`config.mk`:
```
export PLATFORM = asap7
export DESIGN_NAME = stump_alu_mc
export DESIGN_NICKNAME = d
export VERILOG_FILES = /design/src/rtl/stump_alu_mc.sv
export SDC_FILE = /design/constraint.sdc
export NUM_CORES = 1
export LEC_CHECK = 0
export BUFFER_PORTS_ARGS = -buffer_cell BUFx2_ASAP7_75t_R
export CAP_MARGIN = 40
export CORE_MARGIN = 2.5
export CORE_UTILIZATION = 30
export CORNER = WC
export CTS_CLUSTER_DIAMETER = 10
export DETAILED_ROUTE_END_ITERATION = 8
export GPL_TIMING_DRIVEN = 0
export HOLD_SLACK_MARGIN = 2.0
export PLACE_DENSITY = 0.53
export RECOVER_POWER = 50
export SLEW_MARGIN = 20
export SYNTH_ARGS = -nofsm -noshare
export SYNTH_HDL_FRONTEND = slang
export SYNTH_SLANG_ARGS = --single-unit
```
`constraint.sdc`:
```
# times in ps, capacitances in fF
create_clock -name clk -period 2080 [get_ports clk]
set_input_delay 208 -clock clk [delete_from_list [all_inputs] [get_ports clk]]
set_output_delay 208 -clock clk [all_outputs]
set_load 1 [all_outputs]
```
`src/rtl/stump_alu_mc.sv`:
```
`default_nettype none
// stump_alu_mc: multi-cycle STUMP ALU. Single-cycle add/sub/logic ops,
// WIDTH-cycle shift-add unsigned multiply; registered result and {N,Z,V,C}.
module stump_alu_mc #(
   parameter int WIDTH  = 16,
   parameter int MUL_EN = 1
) (
   input  logic             clk,
   input  logic             rst_n,
   input  logic             start,
   input  logic [WIDTH-1:0] operand_A,
   input  logic [WIDTH-1:0] operand_B,
   input  logic [2:0]       func,
   input  logic             c_in,
   input  logic             csh,
   output logic             busy,
   output logic             done,
   output logic [WIDTH-1:0] result,
   output logic [3:0]       flags_out
);
   localparam int            MSB  = WIDTH - 1;
   localparam int            CW   = $clog2(WIDTH);
   localparam logic [CW-1:0] LAST = CW'(WIDTH - 1);

   typedef enum logic [1:0] {
      IDLE = 2'd0,
      EXEC = 2'd1,
      MULT = 2'd2
   } state_t;

   state_t state, state_nxt;

   logic [WIDTH-1:0]   a_q, b_q;
   logic [2:0]         func_q;
   logic               cin_q, csh_q;
   logic [2*WIDTH-1:0] prod_q;
   logic [CW-1:0]      cnt_q;

   logic               is_mul;
   logic [WIDTH:0]     mul_sum;
   logic [2*WIDTH-1:0] prod_nxt;
   logic [WIDTH-1:0]   b_eff, alu_r;
   logic [WIDTH:0]     sum;
   logic               carry_in, alu_v, alu_c;

   assign is_mul = (MUL_EN != 0) && (func == 3'b110);
   assign busy   = (state != IDLE);

   always_ff @(posedge clk or negedge rst_n) begin
      if (!rst_n) state <= IDLE;
      else        state <= state_nxt;
   end

   always_comb begin
      state_nxt = state;
      case (state)
         IDLE:    if (start) state_nxt = is_mul ? MULT : EXEC;
         EXEC:    state_nxt = IDLE;
         MULT:    if (cnt_q == LAST) state_nxt = IDLE;
         default: state_nxt = IDLE;
      endcase
   end

   // One shift-add step: upper half accumulates the multiplicand, the
   // lower half starts as the multiplier and is consumed LSB first.
   always_comb begin
      mul_sum  = {1'b0, prod_q[2*WIDTH-1:WIDTH]} + ({1'b0, a_q} & {(WIDTH+1){prod_q[0]}});
      prod_nxt = {mul_sum, prod_q[WIDTH-1:1]};
   end

   // SUB/SBC reuse the adder with inverted B; func[0] selects c_in as carry.
   always_comb begin
      b_eff    = func_q[1] ? ~b_q : b_q;
      carry_in = func_q[0] ? cin_q : func_q[1];
      sum      = {1'b0, a_q} + {1'b0, b_eff} + {{WIDTH{1'b0}}, carry_in};
      alu_r    = b_q;
      alu_c    = csh_q;
      alu_v    = 1'b0;
      case (func_q)
         3'b000, 3'b001, 3'b010, 3'b011: begin
            alu_r = sum[WIDTH-1:0];
            alu_c = sum[WIDTH];
            alu_v = (a_q[MSB] == b_eff[MSB]) && (alu_r[MSB] != a_q[MSB]);
         end
         3'b100:  alu_r = a_q & b_q;
         3'b101:  alu_r = a_q | b_q;
         3'b110:  alu_r = a_q;
         default: alu_r = b_q;
      endcase
   end

   always_ff @(posedge clk or negedge rst_n) begin
      if (!rst_n) begin
         a_q       <= '0;
         b_q       <= '0;
         func_q    <= '0;
         cin_q     <= 1'b0;
         csh_q     <= 1'b0;
         prod_q    <= '0;
         cnt_q     <= '0;
         done      <= 1'b0;
         result    <= '0;
         flags_out <= '0;
      end else begin
         done <= 1'b0;
         case (state)
            IDLE: begin
               if (start) begin
                  a_q    <= operand_A;
                  b_q    <= operand_B;
                  func_q <= func;
                  cin_q  <= c_in;
                  csh_q  <= csh;
                  prod_q <= {{WIDTH{1'b0}}, operand_B};
                  cnt_q  <= '0;
               end
            end
            EXEC: begin
               done      <= 1'b1;
               result    <= alu_r;
               flags_out <= {alu_r[MSB], (alu_r == '0), alu_v, alu_c};
            end
            MULT: begin
               prod_q <= prod_nxt;
               cnt_q  <= cnt_q + CW'(1);
               if (cnt_q == LAST) begin
                  done      <= 1'b1;
                  result    <= prod_nxt[WIDTH-1:0];
                  flags_out <= {prod_nxt[MSB], ~|prod_nxt[WIDTH-1:0], 1'b0,
                                |prod_nxt[2*WIDTH-1:WIDTH]};
               end
            end
            default: ;
         endcase
      end
   end

endmodule
`default_nettype wire

```
==> reports/summary.log, run 1 <==
[grt] total overflow reported by the global router 0
[logic_synthesis] top cell type's share of synthesized area 28.1%
[die] boundary pin count 62
[logic_synthesis] number of distinct standard cells referenced by the synthesized netlist 43
[timing] Final Hold Vio Count 0
[logic_synthesis] proportion of register bits with asynchronous set or reset after synthesis 100%
[logic_synthesis] largest area contributor in the synthesized netlist DFFASRHQNx1_ASAP7_75t_R
[logic_synthesis] total of flip-flops plus latches after synthesis 95
[drt] drt via density 7.75
[logic_synthesis] cell count after synthesis 1023
[timing] clock skew 10.2 ps
[power_and_ir_drop] Peak supply drop 0.511 mV
[critical_path] cell type with the highest occurrence count on the critical path BUFx2_ASAP7_75t_R
[critical_path] Worst path slowest cell DFFASRHQNx1_ASAP7_75t_R
[timing] Final Critical Period 1244 ps
[logic_synthesis] total of warnings raised by yosys 1
[die] area of the placeable core 418 µm²
[clocking] clock tree from TritonCTS built
[critical_path] Buffers & Inverters on Critical Path 7
[clocking] deepest level of the CTS H-tree 3
[drt] WL/cell 2.74 µm
[finish] share of post-route cells with drive strength above 1 34.9%
[worst_hold_path] worst hold endpoint result[10]
[logic_synthesis] post-synthesis average cell area 0.125 µm²
[critical_path] Worst EP arrival 1325 ps
[timing] unrepaired setup endpoints after global routing no
[worst_hold_path] number of instances on the worst hold path 1
[grt] maximum number of pins on one net before global-route repair 41
[critical_path] Worst path max stage delay 106 ps
[status] result of the run completed
[logic_synthesis] most common cell in the synthesized netlist AO21x1_ASAP7_75t_R
[worst_hold_path] start point of the worst min-delay path result[10]
[critical_path] Worst Path Max Fanout 10
[placed_design] Placer Congestion 0.564
[critical_path] worst setup slack for register-to-register paths 836 ps
[critical_path] cells along the critical path BUFx12f, BUFx12f, BUFx2, BUFx2, BUFx2, BUFx2, NAND2x1, OA21x2, FAx1, INVx1, FAx1, OR2x2, MAJx2, AOI211x1, NOR3x1, XNOR2x2, NAND3x1, AND3x1, AND5x1, AND5x1, AO31x2
[timing] max-slew headroom at the worst pin 4.61%
[grt] global-route wire length before repair 5.43 mm
[clocking] worst-skew pair later-pin latency 111 ps
[timing] final setup vio count 0
[flow_run] max cap viols 0
[timing] share of the clock period used by the worst path after layout 59.8%
[drt] aggregate routed wire length 3.69 mm
[grt] vias in the first global route 9028
[logic_synthesis] most common library cells after synthesis AO21x1_ASAP7_75t_R, BUFx2_ASAP7_75t_R, DFFASRHQNx1_ASAP7_75t_R
[drt] Remaining DRCs 0
[die] starting density of the core 30.7%
[drt] vias post-DR 10400
[clocking] sinks on the clock net 95
[die] floorplan die area 660 µm²
[worst_hold_path] hold crit path type reg -> reg
[die] horizontal die dimension 25.7 µm
[critical_path] worst setup path category reg -> reg
[logic_synthesis] Seq/Total Area, Yosys 28.1%
[timing] top achievable clock speed 804 MHz
[clocking] root cell of the clock tree BUFx4_ASAP7_75t_R
[timing] number of slew-limit violations in the final report 0
[grt] overall track demand over capacity in global routing 6.56%
[drt] drt first-iter violations 282
[finish] post-layout net count 1234
[die] number of placement rows 75
[die] height of the chip 25.7 µm
[logic_synthesis] dominant register cell in the synthesized netlist DFFASRHQNx1_ASAP7_75t_R
[placed_design] number of input and output port buffers inserted 61
[clocking] count of buffers added by post-CTS timing repair for setup 0
[placed_design] HPWL after detailed placement 2.87 mm
[timing] pin slew with the least headroom to its limit 305 ps
[finish] post-route core utilization 34.4%
[logic_synthesis] top area cells in the synthesized netlist DFFASRHQNx1_ASAP7_75t_R, AO21x1_ASAP7_75t_R, BUFx2_ASAP7_75t_R
[critical_path] cell family with the largest share of critical-path delay buffers and inverters
[critical_path] required time at the worst-slack endpoint 2161 ps
[critical_path] kind of capture point of the worst setup path flip-flop
[clocking] total clock buffers created by CTS 9
[clocking] Resized Gates After CTS 0
[clocking] Post-CTS Hold Buffers 0
[power_and_ir_drop] power density of the placed cells 2050 nW/µm²
[finish] signed area change from the synthesized netlist to the final layout 12.0%
[logic_synthesis] netlist area before placement 128 µm²
[drt] Initial DRT Pass Iterations 4
[clocking] worst-case clock buffer depth 2
[critical_path] worst r2r src func_q[1]
[critical_path] Worst Setup Start Kind flip-flop
[timing] total negative setup slack 0 ps
[drt] Detail Route Antenna Nets 0
[critical_path] worst reg2reg path endpoint flags_out[2]
[clocking] CTS clock-pin slew for the worst setup and hold paths 48 ps
[critical_path] path depth of the worst reg2reg path 21
[finish] number of antenna repair diodes 0
[power_and_ir_drop] P_leak 1390 nW
## placed cells by master, fill, tap and decap left out, drive strengths merged, types with 18 or more instances in the layout
cell / Yosys / routed
BUF: 104 / 178
DFFASRHQN: 95 / 95
INV: 89 / 91
OAI21: 19 / 19
AO21: 112 / 112
TIEHI: 1 / 95
XNOR2: 48 / 48
AND2: 24 / 24
OA21: 41 / 41
NOR2: 69 / 69
AOI21: 32 / 32
OR3: 60 / 60
OAI22: 18 / 18
OA211: 40 / 40
AND3: 41 / 41
AO221: 18 / 18
NAND2: 35 / 35
OR2: 36 / 36
XOR2: 23 / 23
AOI22: 21 / 21
## flip-flops by register name (all words and copies together), names as in the netlist
register,cells
done,1
csh_q,1
state,2
func_q,3
result,16
flags_out,3
prod_q,32
a_q,16
cin_q,1
b_q,16
cnt_q,4
## layer usage
| metal | global-route usage, % | routed length, µm | vias to the layer above | share of wire, % |
|---|---|---|---|---|
| M3 | 12.8 | 1760 | 534 | 48 |
| M2 | 15.2 | 1490 | 6012 | 41 |
| M6 | 0 | 0 | 0 | 0 |
| M5 | 1.53 | 99 | 2 | 2.7 |
| M1 | - | - | 3821 | - |
| M4 | 2.27 | 330 | 63 | 9.0 |
| M7 | 0 | 0 | - | 0 |
## how the worst max path moves through the flow
stage / start / endpoint / cells past startpoint
after floorplan: func_q[1] / flags_out[2] / 20
after global placement: func_q[1] / flags_out[2] / 21
after detailed placement: func_q[1] / flags_out[2] / 21
after CTS: func_q[1] / flags_out[2] / 21
after global routing: func_q[1] / flags_out[2] / 21
final: func_q[1] / flags_out[2] / 21
## cell families after synthesis
kind of cell | count (synthesis) | synth area share [%]
compound gates | 332 | 29.3
fa+ha+maj | 13 | 1.50
simple gates | 318 | 22.8
flops | 95 | 28.1
other cells | 1 | 0.0341
buf+inv | 193 | 9.35
xor+xnor | 71 | 8.93
## report_power, final
part | total (mW) | switching, mW | leakage (nW) | internal (mW)
combinational | 0.202 | 0.105 | 1140 | 0.0957
clock | 0.0269 | 0.0175 | 29.1 | 0.00930
sequential | 0.0662 | 0.0113 | 220 | 0.0547
total | 0.295 | 0.134 | 1390 | 0.160
## metrics by stage
step / worst slack, ps / power (mW) / hold slack, ps / std cells / instance area [µm²]
3_3_place_gp: 853 / 0.267 / 84.4 / 1328 / 141
2_1_floorplan: 1009 / 0.234 / 80.7 / 1117 / 132
5_1_grt: 811 / 0.307 / 86.3 / 1346 / 144
3_5_place_dp: 858 / 0.268 / 84.9 / 1330 / 142
6_report: 836 / 0.295 / 82.9 / 1346 / 144
4_1_cts: 846 / 0.295 / 76.2 / 1346 / 144
## area by class of cell
| type | instances | area, µm² |
|---|---|---|
| inverter | 89 | 3.91 |
| tap | 150 | 4.37 |
| sequential | 95 | 36.0 |
| timing repair buffer | 63 | 4.59 |
| clock buffer | 11 | 1.17 |
| fill | 2104 | 274 |
| tie | 95 | 4.16 |
| clock inverter | 5 | 1.21 |
| buffer | 104 | 8.09 |
| multi-input combinational | 734 | 80.3 |
Note: power is estimated with default switching activity, not from simulation.
==> inputs of run 2 (changes only) <==
clock period = 1280 ps   (was 2080 ps; I/O delays follow)
==> run 2 against run 1 <==
First-iteration DRC count fell by 4.6%; register-to-register slack got worse by 800 ps; sequential cell count stayed put; utilization about the same; critical endpoint unchanged; fmax shrank 0.18%; critical path depth is the same; final cell count about the same; setup slack worse by 800 ps; via count rose by 0.94%.
==> reports/summary.log, run 2 (synthesis gave the netlist of run 1 again) <==
[timing] max-slew headroom at the worst pin 4.53% [was 4.61%]
[placed_design] HPWL after detailed placement 2.87 mm [unchanged]
[die] area of the placeable core 418 µm² [unchanged]
[worst_hold_path] number of instances on the worst hold path 2 [was 1]
[timing] top achievable clock speed 802 MHz [was 804 MHz]
[timing] unrepaired setup endpoints after global routing no [unchanged]
[clocking] clock tree from TritonCTS built [unchanged]
[clocking] CTS clock-pin slew for the worst setup and hold paths 53 ps [was 48 ps]
[clocking] deepest level of the CTS H-tree 3 [unchanged]
[power_and_ir_drop] power density of the placed cells 3320 nW/µm² [was 2050 nW/µm²]
[grt] maximum number of pins on one net before global-route repair 41 [unchanged]
[finish] most common cell after layout, fill and taps aside BUFx2_ASAP7_75t_R [unchanged]
[finish] number of antenna repair diodes 0 [unchanged]
[finish] highest-count cells in the layout ignoring fill and taps BUFx2_ASAP7_75t_R, AO21x1_ASAP7_75t_R, DFFASRHQNx1_ASAP7_75t_R, TIEHIx1_ASAP7_75t_R, INVx1_ASAP7_75t_R [unchanged]
[critical_path] cells along the critical path BUFx12f, BUFx12f, BUFx2, BUFx2, BUFx2, BUFx2, NAND2x1, OA21x2, FAx1, INVx1, FAx1, OR2x2, MAJx2, AOI211x1, NOR3x1, XNOR2x2, NAND3x1, AND3x1, AND5x1, AND5x1, AO31x2 [unchanged]
[flow_run] max cap viols 0 [unchanged]
[finish] non-filler instance count after layout 1347 [was 1346]
[clocking] total clock buffers created by CTS 9 [unchanged]
[critical_path] Worst EP arrival 1328 ps [was 1325 ps]
[critical_path] cell family with the largest share of critical-path delay buffers and inverters [unchanged]
[drt] drt via density 7.82 [was 7.75]
[drt] WL/cell 2.74 µm [about the same]
[clocking] worst-skew pair later-pin latency 111 ps [about the same]
[finish] post-layout net count 1235 [was 1234]
[grt] overall track demand over capacity in global routing 6.56% [unchanged]
[critical_path] Worst path max stage delay 106 ps [about the same]
[placed_design] Placer Congestion 0.564 [unchanged]
[status] result of the run completed [unchanged]
[drt] aggregate routed wire length 3.69 mm [about the same]
[die] height of the chip 25.7 µm [unchanged]
[clocking] root cell of the clock tree BUFx4_ASAP7_75t_R [unchanged]
[critical_path] WP depth 21 [unchanged]
[timing] share of the clock period used by the worst path after layout 97.4% [was 59.8%]
[timing] number of slew-limit violations in the final report 0 [unchanged]
[finish] share of post-route cells with drive strength above 1 34.9% [about the same]
[clocking] worst-case clock buffer depth 2 [unchanged]
[power_and_ir_drop] P_leak 1390 nW [about the same]
[finish] post-route core utilization 34.4% [about the same]
[grt] vias in the first global route 9031 [was 9028]
[timing] pin slew with the least headroom to its limit 306 ps [was 305 ps]
[timing] final setup vio count 0 [unchanged]
[worst_hold_path] hold crit path type in -> reg [was reg -> reg]
[critical_path] path depth of the worst reg2reg path 21 [unchanged]
[placed_design] number of input and output port buffers inserted 61 [unchanged]
[finish] signed area change from the synthesized netlist to the final layout 12.1% [was 12.0%]
[drt] vias post-DR 10500 [was 10400]
[critical_path] Worst path slowest cell DFFASRHQNx1_ASAP7_75t_R [unchanged]
[clocking] sinks on the clock net 95 [unchanged]
[timing] total negative setup slack 0 ps [unchanged]
[critical_path] worst setup path category reg -> reg [unchanged]
[grt] total overflow reported by the global router 0 [unchanged]
[finish] max FFs per register 32 [unchanged]
[critical_path] Buffers & Inverters on Critical Path 7 [unchanged]
[critical_path] required time at the worst-slack endpoint 1361 ps [was 2161 ps]
[drt] Remaining DRCs 0 [unchanged]
[critical_path] worst setup slack for register-to-register paths 33 ps [was 836 ps]
[critical_path] Worst Path Max Fanout 10 [unchanged]
[drt] Detail Route Antenna Nets 0 [unchanged]
[clocking] Resized Gates After CTS 0 [unchanged]
[die] boundary pin count 62 [unchanged]
[critical_path] kind of capture point of the worst setup path flip-flop [unchanged]
[timing] Final Critical Period 1247 ps [was 1244 ps]
[clocking] count of buffers added by post-CTS timing repair for setup 0 [unchanged]
[timing] Final Hold Vio Count 0 [unchanged]
[drt] Initial DRT Pass Iterations 4 [unchanged]
[critical_path] cell type with the highest occurrence count on the critical path BUFx2_ASAP7_75t_R [unchanged]
[die] number of placement rows 75 [unchanged]
[die] starting density of the core 30.7% [unchanged]
[drt] drt first-iter violations 269 [was 282]
[die] floorplan die area 660 µm² [unchanged]
[grt] global-route wire length before repair 5.43 mm [unchanged]
[power_and_ir_drop] Peak supply drop 0.827 mV [was 0.511 mV]
[finish] largest register by flop count prod_q [unchanged]
[critical_path] Worst Setup Start Kind flip-flop [unchanged]
[timing] clock skew 10.5 ps [was 10.2 ps]
[die] horizontal die dimension 25.7 µm [unchanged]
[placed_design] instance count after placement with tap cells included 1330 [unchanged]
==> run 2: cell count changes in the layout (fill, tap and decap cells not counted), sizes merged <==
cell	previous run	this run
BUF	178	179
==> run 2: cell type report <==
| class | instances | area (µm²) |
|---|---|---|
| fillers | 2103 | 274 |
| multi-input cells | 734 | 80.3 |
| flip-flops and latches | 95 | 36.0 |
| plain buffers | 104 | 8.09 |
| repair buffers | 64 | 4.67 |
| well taps | 150 | 4.37 |
| tie cells | 95 | 4.16 |
| inverters | 89 | 3.91 |
| clock inverters | 5 | 1.21 |
| clock buffers | 11 | 1.17 |
==> run 2: path summary, 6_finish.rpt <==
kind,end,start
setup / recovery,flags_out[2],func_q[1]
hold / removal,a_q[14],operand_A[14]
setup reg to reg,flags_out[2],func_q[1]
hold reg to reg,result[10],result[10]
max in group asynchronous,prod_q[2],rst_n
min in group asynchronous,prod_q[27],rst_n
==> run 2: per-layer routing <==
metal / vias to the layer above / routed length (µm) / GRT usage (%)
M7: - / 0 / 0
M6: 0 / 0 / 0
M5: 2 / 102 / 1.53
M4: 62 / 336 / 2.27
M3: 579 / 1760 / 12.8
M2: 6064 / 1490 / 15.2
M1: 3823 / - / -
==> run 2: worst register-to-register path, stage delays in order, from the launching register on <==
cell	delay, ps
DFFASRHQNx1_ASAP7_75t_R	106
BUFx12f_ASAP7_75t_R	38
BUFx12f_ASAP7_75t_R	32
BUFx2_ASAP7_75t_R	61
BUFx2_ASAP7_75t_R	73
BUFx2_ASAP7_75t_R	71
BUFx2_ASAP7_75t_R	75
NAND2x1_ASAP7_75t_R	24
OA21x2_ASAP7_75t_R	37
FAx1_ASAP7_75t_R	59
INVx1_ASAP7_75t_R	39
FAx1_ASAP7_75t_R	67
OR2x2_ASAP7_75t_R	51
MAJx2_ASAP7_75t_R	42
AOI211x1_ASAP7_75t_R	41
NOR3x1_ASAP7_75t_R	73
XNOR2x2_ASAP7_75t_R	80
NAND3x1_ASAP7_75t_R	28
AND3x1_ASAP7_75t_R	54
AND5x1_ASAP7_75t_R	69
AND5x1_ASAP7_75t_R	66
AO31x2_ASAP7_75t_R	32
==> run 2: power breakdown <==
| part | internal, mW | switching, mW |
|---|---|---|
| Combinational | 0.156 | 0.170 |
| Clock | 0.0151 | 0.0286 |
| Sequential | 0.0889 | 0.0183 |
==> run 2: stage by stage <==
| stage | instance area [µm²] | power (mW) | setup WS, ps | hold slack, ps |
|---|---|---|---|---|
| 5_1_grt | 144 | 0.499 | 10.5 | 26.9 |
| 2_1_floorplan | 132 | 0.380 | 209 | 80.7 |
| 4_1_cts | 145 | 0.479 | 46.2 | 21.6 |
| 3_3_place_gp | 141 | 0.433 | 52.7 | 84.4 |
| 6_report | 144 | 0.478 | 33.3 | 38.2 |
| 3_5_place_dp | 142 | 0.435 | 57.8 | 84.9 |
==> run 2: what timing repair did <==
| action | 4_1_cts | 5_1_grt |
|---|---|---|
| setup endpoints to repair | 0 | 0 |
| endpoints found under the hold margin | 15 | 0 |
| hold buffers | 1 | 0 |
==> inputs of run 3 (changes only) <==
CORE_MARGIN = 0.5   (was 2.5)
==> run 3 against run 2 <==
Sequential share of layout area increased by 0.071 points; setup slack better by 11 ps; final cell count grew 0.15%; utilization is 0.55 points lower; combinational power hardly changed; die area down 29%; sequential cell count is the same; first-iteration DRC count grew 1.1%; wire length down 4.7%; design area shrank 0.28%; hold slack improved by 2.3 ps; non-clock buffer count is the same.
==> reports/summary.log, run 3 (synthesis gave the netlist of run 1 again) <==
[power_and_ir_drop] Peak supply drop 0.723 mV [was 0.827 mV]
[timing] Final Critical Period 1236 ps [was 1247 ps]
[die] floorplan die area 470 µm² [was 660 µm²]
[placed_design] placed standard-cell area 142 µm² [about the same]
[drt] drt via density 7.66 [was 7.82]
[finish] area taken by multi-input logic gates 80.3 µm² [unchanged]
[timing] share of the clock period used by the worst path after layout 96.5% [was 97.4%]
[critical_path] cell type with the highest occurrence count on the critical path BUFx2_ASAP7_75t_R [unchanged]
[drt] aggregate routed wire length 3.52 mm [was 3.69 mm]
[clocking] deepest level of the CTS H-tree 3 [unchanged]
[finish] number of antenna repair diodes 0 [unchanged]
[flow_run] max cap viols 0 [unchanged]
[finish] post-layout net count 1235 [unchanged]
[status] result of the run completed [unchanged]
[drt] detailed-routing wirelength on M2 1.50 mm [was 1.49 mm]
[worst_hold_path] hold crit path type in -> reg [unchanged]
[drt] vias post-DR 10300 [was 10500]
[timing] total negative setup slack 0 ps [unchanged]
[critical_path] Worst Setup Start Kind flip-flop [unchanged]
[drt] Detail Route Antenna Nets 0 [unchanged]
[timing] number of slew-limit violations in the final report 0 [unchanged]
[finish] most common cell after layout, fill and taps aside BUFx2_ASAP7_75t_R [unchanged]
[clocking] sinks on the clock net 95 [unchanged]
[finish] number of inserted filler cells in the final layout 2161 [was 2103]
[power_and_ir_drop] share of total power in the clock network 8.8% [was 9.2%]
[placed_design] instance count after placement with tap cells included 1332 [was 1330]
[placed_design] number of input and output port buffers inserted 61 [unchanged]
[grt] maximum number of pins on one net before global-route repair 43 [was 41]
[critical_path] worst setup path category reg -> reg [unchanged]
[power_and_ir_drop] switching power summed over all nets 0.217 mW [about the same]
[clocking] CTS clock-pin slew for the worst setup and hold paths 54 ps [was 53 ps]
[grt] global-route wire length before repair 5.24 mm [was 5.43 mm]
[finish] share of post-route cells with drive strength above 1 34.9% [unchanged]
[clocking] worst-case clock buffer depth 2 [unchanged]
[power_and_ir_drop] fraction of power spent switching nets 45.6% [was 45.4%]
[finish] Post-Layout Inst Area 143 µm² [was 144 µm²]
[die] number of placement rows 76 [was 75]
[power_and_ir_drop] cell internal pwr 0.258 mW [was 0.260 mW]
[critical_path] kind of capture point of the worst setup path flip-flop [unchanged]
[timing] clock skew 9.94 ps [was 10.5 ps]
[critical_path] Worst path max stage delay 105 ps [was 106 ps]
[drt] Initial DRT Pass Iterations 4 [unchanged]
[power_and_ir_drop] share of total power in combinational logic 68.5% [was 68.4%]
[clocking] count of buffers added by post-CTS timing repair for setup 0 [unchanged]
[drt] Remaining DRCs 0 [unchanged]
[timing] final setup vio count 0 [unchanged]
[timing] top achievable clock speed 809 MHz [was 802 MHz]
[finish] FF+latch area 36.0 µm² [unchanged]
[timing] Final Hold Vio Count 0 [unchanged]
[critical_path] cells along the critical path BUFx12f, BUFx12f, BUFx2, BUFx2, BUFx2, BUFx2, NAND2x1, OA21x2, FAx1, INVx1, FAx1, OR2x2, MAJx2, AOI211x1, NOR3x1, XNOR2x2, NAND3x1, AND3x1, AND5x1, AND5x1, AO31x2 [unchanged]
[finish] max FFs per register 32 [unchanged]
[finish] highest-count cells in the layout ignoring fill and taps BUFx2_ASAP7_75t_R, AO21x1_ASAP7_75t_R, DFFASRHQNx1_ASAP7_75t_R, TIEHIx1_ASAP7_75t_R, INVx1_ASAP7_75t_R [unchanged]
[finish] signed area change from the synthesized netlist to the final layout 11.8% [was 12.1%]
[timing] pin slew with the least headroom to its limit 307 ps [was 306 ps]
[timing] unrepaired setup endpoints after global routing no [unchanged]
[clocking] clock tree from TritonCTS built [unchanged]
[drt] drt first-iter violations 272 [was 269]
[die] horizontal die dimension 21.7 µm [was 25.7 µm]
[clocking] worst-skew pair later-pin latency 108 ps [was 111 ps]
[die] boundary pin count 62 [unchanged]
[clocking] total clock buffers created by CTS 9 [unchanged]
[critical_path] Worst path slowest cell DFFASRHQNx1_ASAP7_75t_R [unchanged]
[die] height of the chip 21.7 µm [was 25.7 µm]
[critical_path] Buffers & Inverters on Critical Path 7 [unchanged]
[finish] post-route core utilization 33.9% [was 34.4%]
[critical_path] Worst EP arrival 1318 ps [was 1328 ps]
[critical_path] cell family with the largest share of critical-path delay buffers and inverters [unchanged]
[timing] max-slew headroom at the worst pin 3.97% [was 4.53%]
[finish] largest register by flop count prod_q [unchanged]
[drt] WL/cell 2.61 µm [was 2.74 µm]
[die] starting density of the core 30.3% [was 30.7%]
[critical_path] Worst Path Max Fanout 10 [unchanged]
[power_and_ir_drop] part of the total power dissipated in sequential elements 22.6% [was 22.5%]
[grt] vias in the first global route 8940 [was 9031]
[placed_design] Placer Congestion 0.574 [was 0.564]
[grt] overall track demand over capacity in global routing 8.92% [was 6.56%]
[placed_design] HPWL after detailed placement 2.76 mm [was 2.87 mm]
[power_and_ir_drop] P_leak 1390 nW [about the same]
[drt] routed wire length on M4 247 µm [was 336 µm]
[power_and_ir_drop] power density of the placed cells 3320 nW/µm² [about the same]
[die] area of the placeable core 423 µm² [was 418 µm²]
[grt] total overflow reported by the global router 0 [unchanged]
[drt] M3 Wirelength 1.71 mm [was 1.76 mm]
[finish] non-filler instance count after layout 1349 [was 1347]
[critical_path] required time at the worst-slack endpoint 1362 ps [was 1361 ps]
[clocking] root cell of the clock tree BUFx4_ASAP7_75t_R [unchanged]
==> run 3: changes by cell type in the layout (fill, tap and decap cells not counted), sizes merged <==
cell and change:
INV +4, BUF -2, CKINVDC -2
==> run 3: final cells by class <==
| type | instances | share of cell area (%) |
|---|---|---|
| Inverter | 89 | 2.72 |
| Buffer | 104 | 5.64 |
| Multi-Input combinational cell | 734 | 56.0 |
| Clock inverter | 7 | 0.691 |
| Tap cell | 152 | 3.09 |
| Tie cell | 95 | 2.90 |
| Sequential cell | 95 | 25.1 |
| Timing Repair Buffer | 64 | 3.25 |
| Clock buffer | 9 | 0.640 |
==> run 3: worst paths after layout <==
path | depth (start not counted) | end | startpoint | slack (ps)
max | 21 | flags_out[2] | func_q[1] | 44
min reg2reg | 1 | result[12] | result[12] | 83
min in group asynchronous | 2 | b_q[3] | rst_n | 63
min | 2 | a_q[11] | operand_A[11] | 41
max reg2reg | 21 | flags_out[2] | func_q[1] | 44
max in group asynchronous | 3 | a_q[15] | rst_n | 988
==> run 3: per-stage QoR <==
| stage | power, mW | setup slack [ps] | hold WS, ps |
|---|---|---|---|
| after floorplan | 0.380 | 209 | 80.7 |
| after global placement | 0.433 | 60.1 | 84.4 |
| after detailed placement | 0.434 | 61.5 | 84.6 |
| after CTS | 0.477 | 54.1 | 5.51 |
| after global routing | 0.497 | 6.98 | 30.8 |
| final | 0.476 | 44.2 | 40.6 |
==> run 3: power groups by stage <==
stage | Sequential, mW | Combinational [mW] | Clock (mW)
after floorplan | 0.106 | 0.274 | 0
after global placement | 0.110 | 0.323 | 0
after detailed placement | 0.110 | 0.325 | 0
after CTS | 0.108 | 0.326 | 0.0433
after global routing | 0.109 | 0.342 | 0.0456
final | 0.108 | 0.326 | 0.0422
==> run 3: repair_timing <==
item                      4_1_cts  5_1_grt
resized for setup               0        0
hold endpoints to repair        0        7
hold buffers                    0        1
==> run 3: worst register-to-register path, stage by stage, from the launching register on <==
cell and delay [ps]:
DFFASRHQNx1_ASAP7_75t_R 105, BUFx12f_ASAP7_75t_R 38, BUFx12f_ASAP7_75t_R 30, BUFx2_ASAP7_75t_R 60, BUFx2_ASAP7_75t_R 72, BUFx2_ASAP7_75t_R 74
BUFx2_ASAP7_75t_R 78, NAND2x1_ASAP7_75t_R 25, OA21x2_ASAP7_75t_R 34, FAx1_ASAP7_75t_R 61, INVx1_ASAP7_75t_R 40, FAx1_ASAP7_75t_R 67
OR2x2_ASAP7_75t_R 51, MAJx2_ASAP7_75t_R 42, AOI211x1_ASAP7_75t_R 40, NOR3x1_ASAP7_75t_R 68, XNOR2x2_ASAP7_75t_R 78, NAND3x1_ASAP7_75t_R 28
AND3x1_ASAP7_75t_R 55, AND5x1_ASAP7_75t_R 68, AND5x1_ASAP7_75t_R 67, AO31x2_ASAP7_75t_R 33
==> run 3: per-layer routing <==
metal / part of all wire [%] / GRT usage (%)
M6: 0 / 0
M3: 49 / 17.5
M2: 43 / 22.7
M7: 0 / 0
M5: 1.7 / 1.80
M4: 7.0 / 1.50
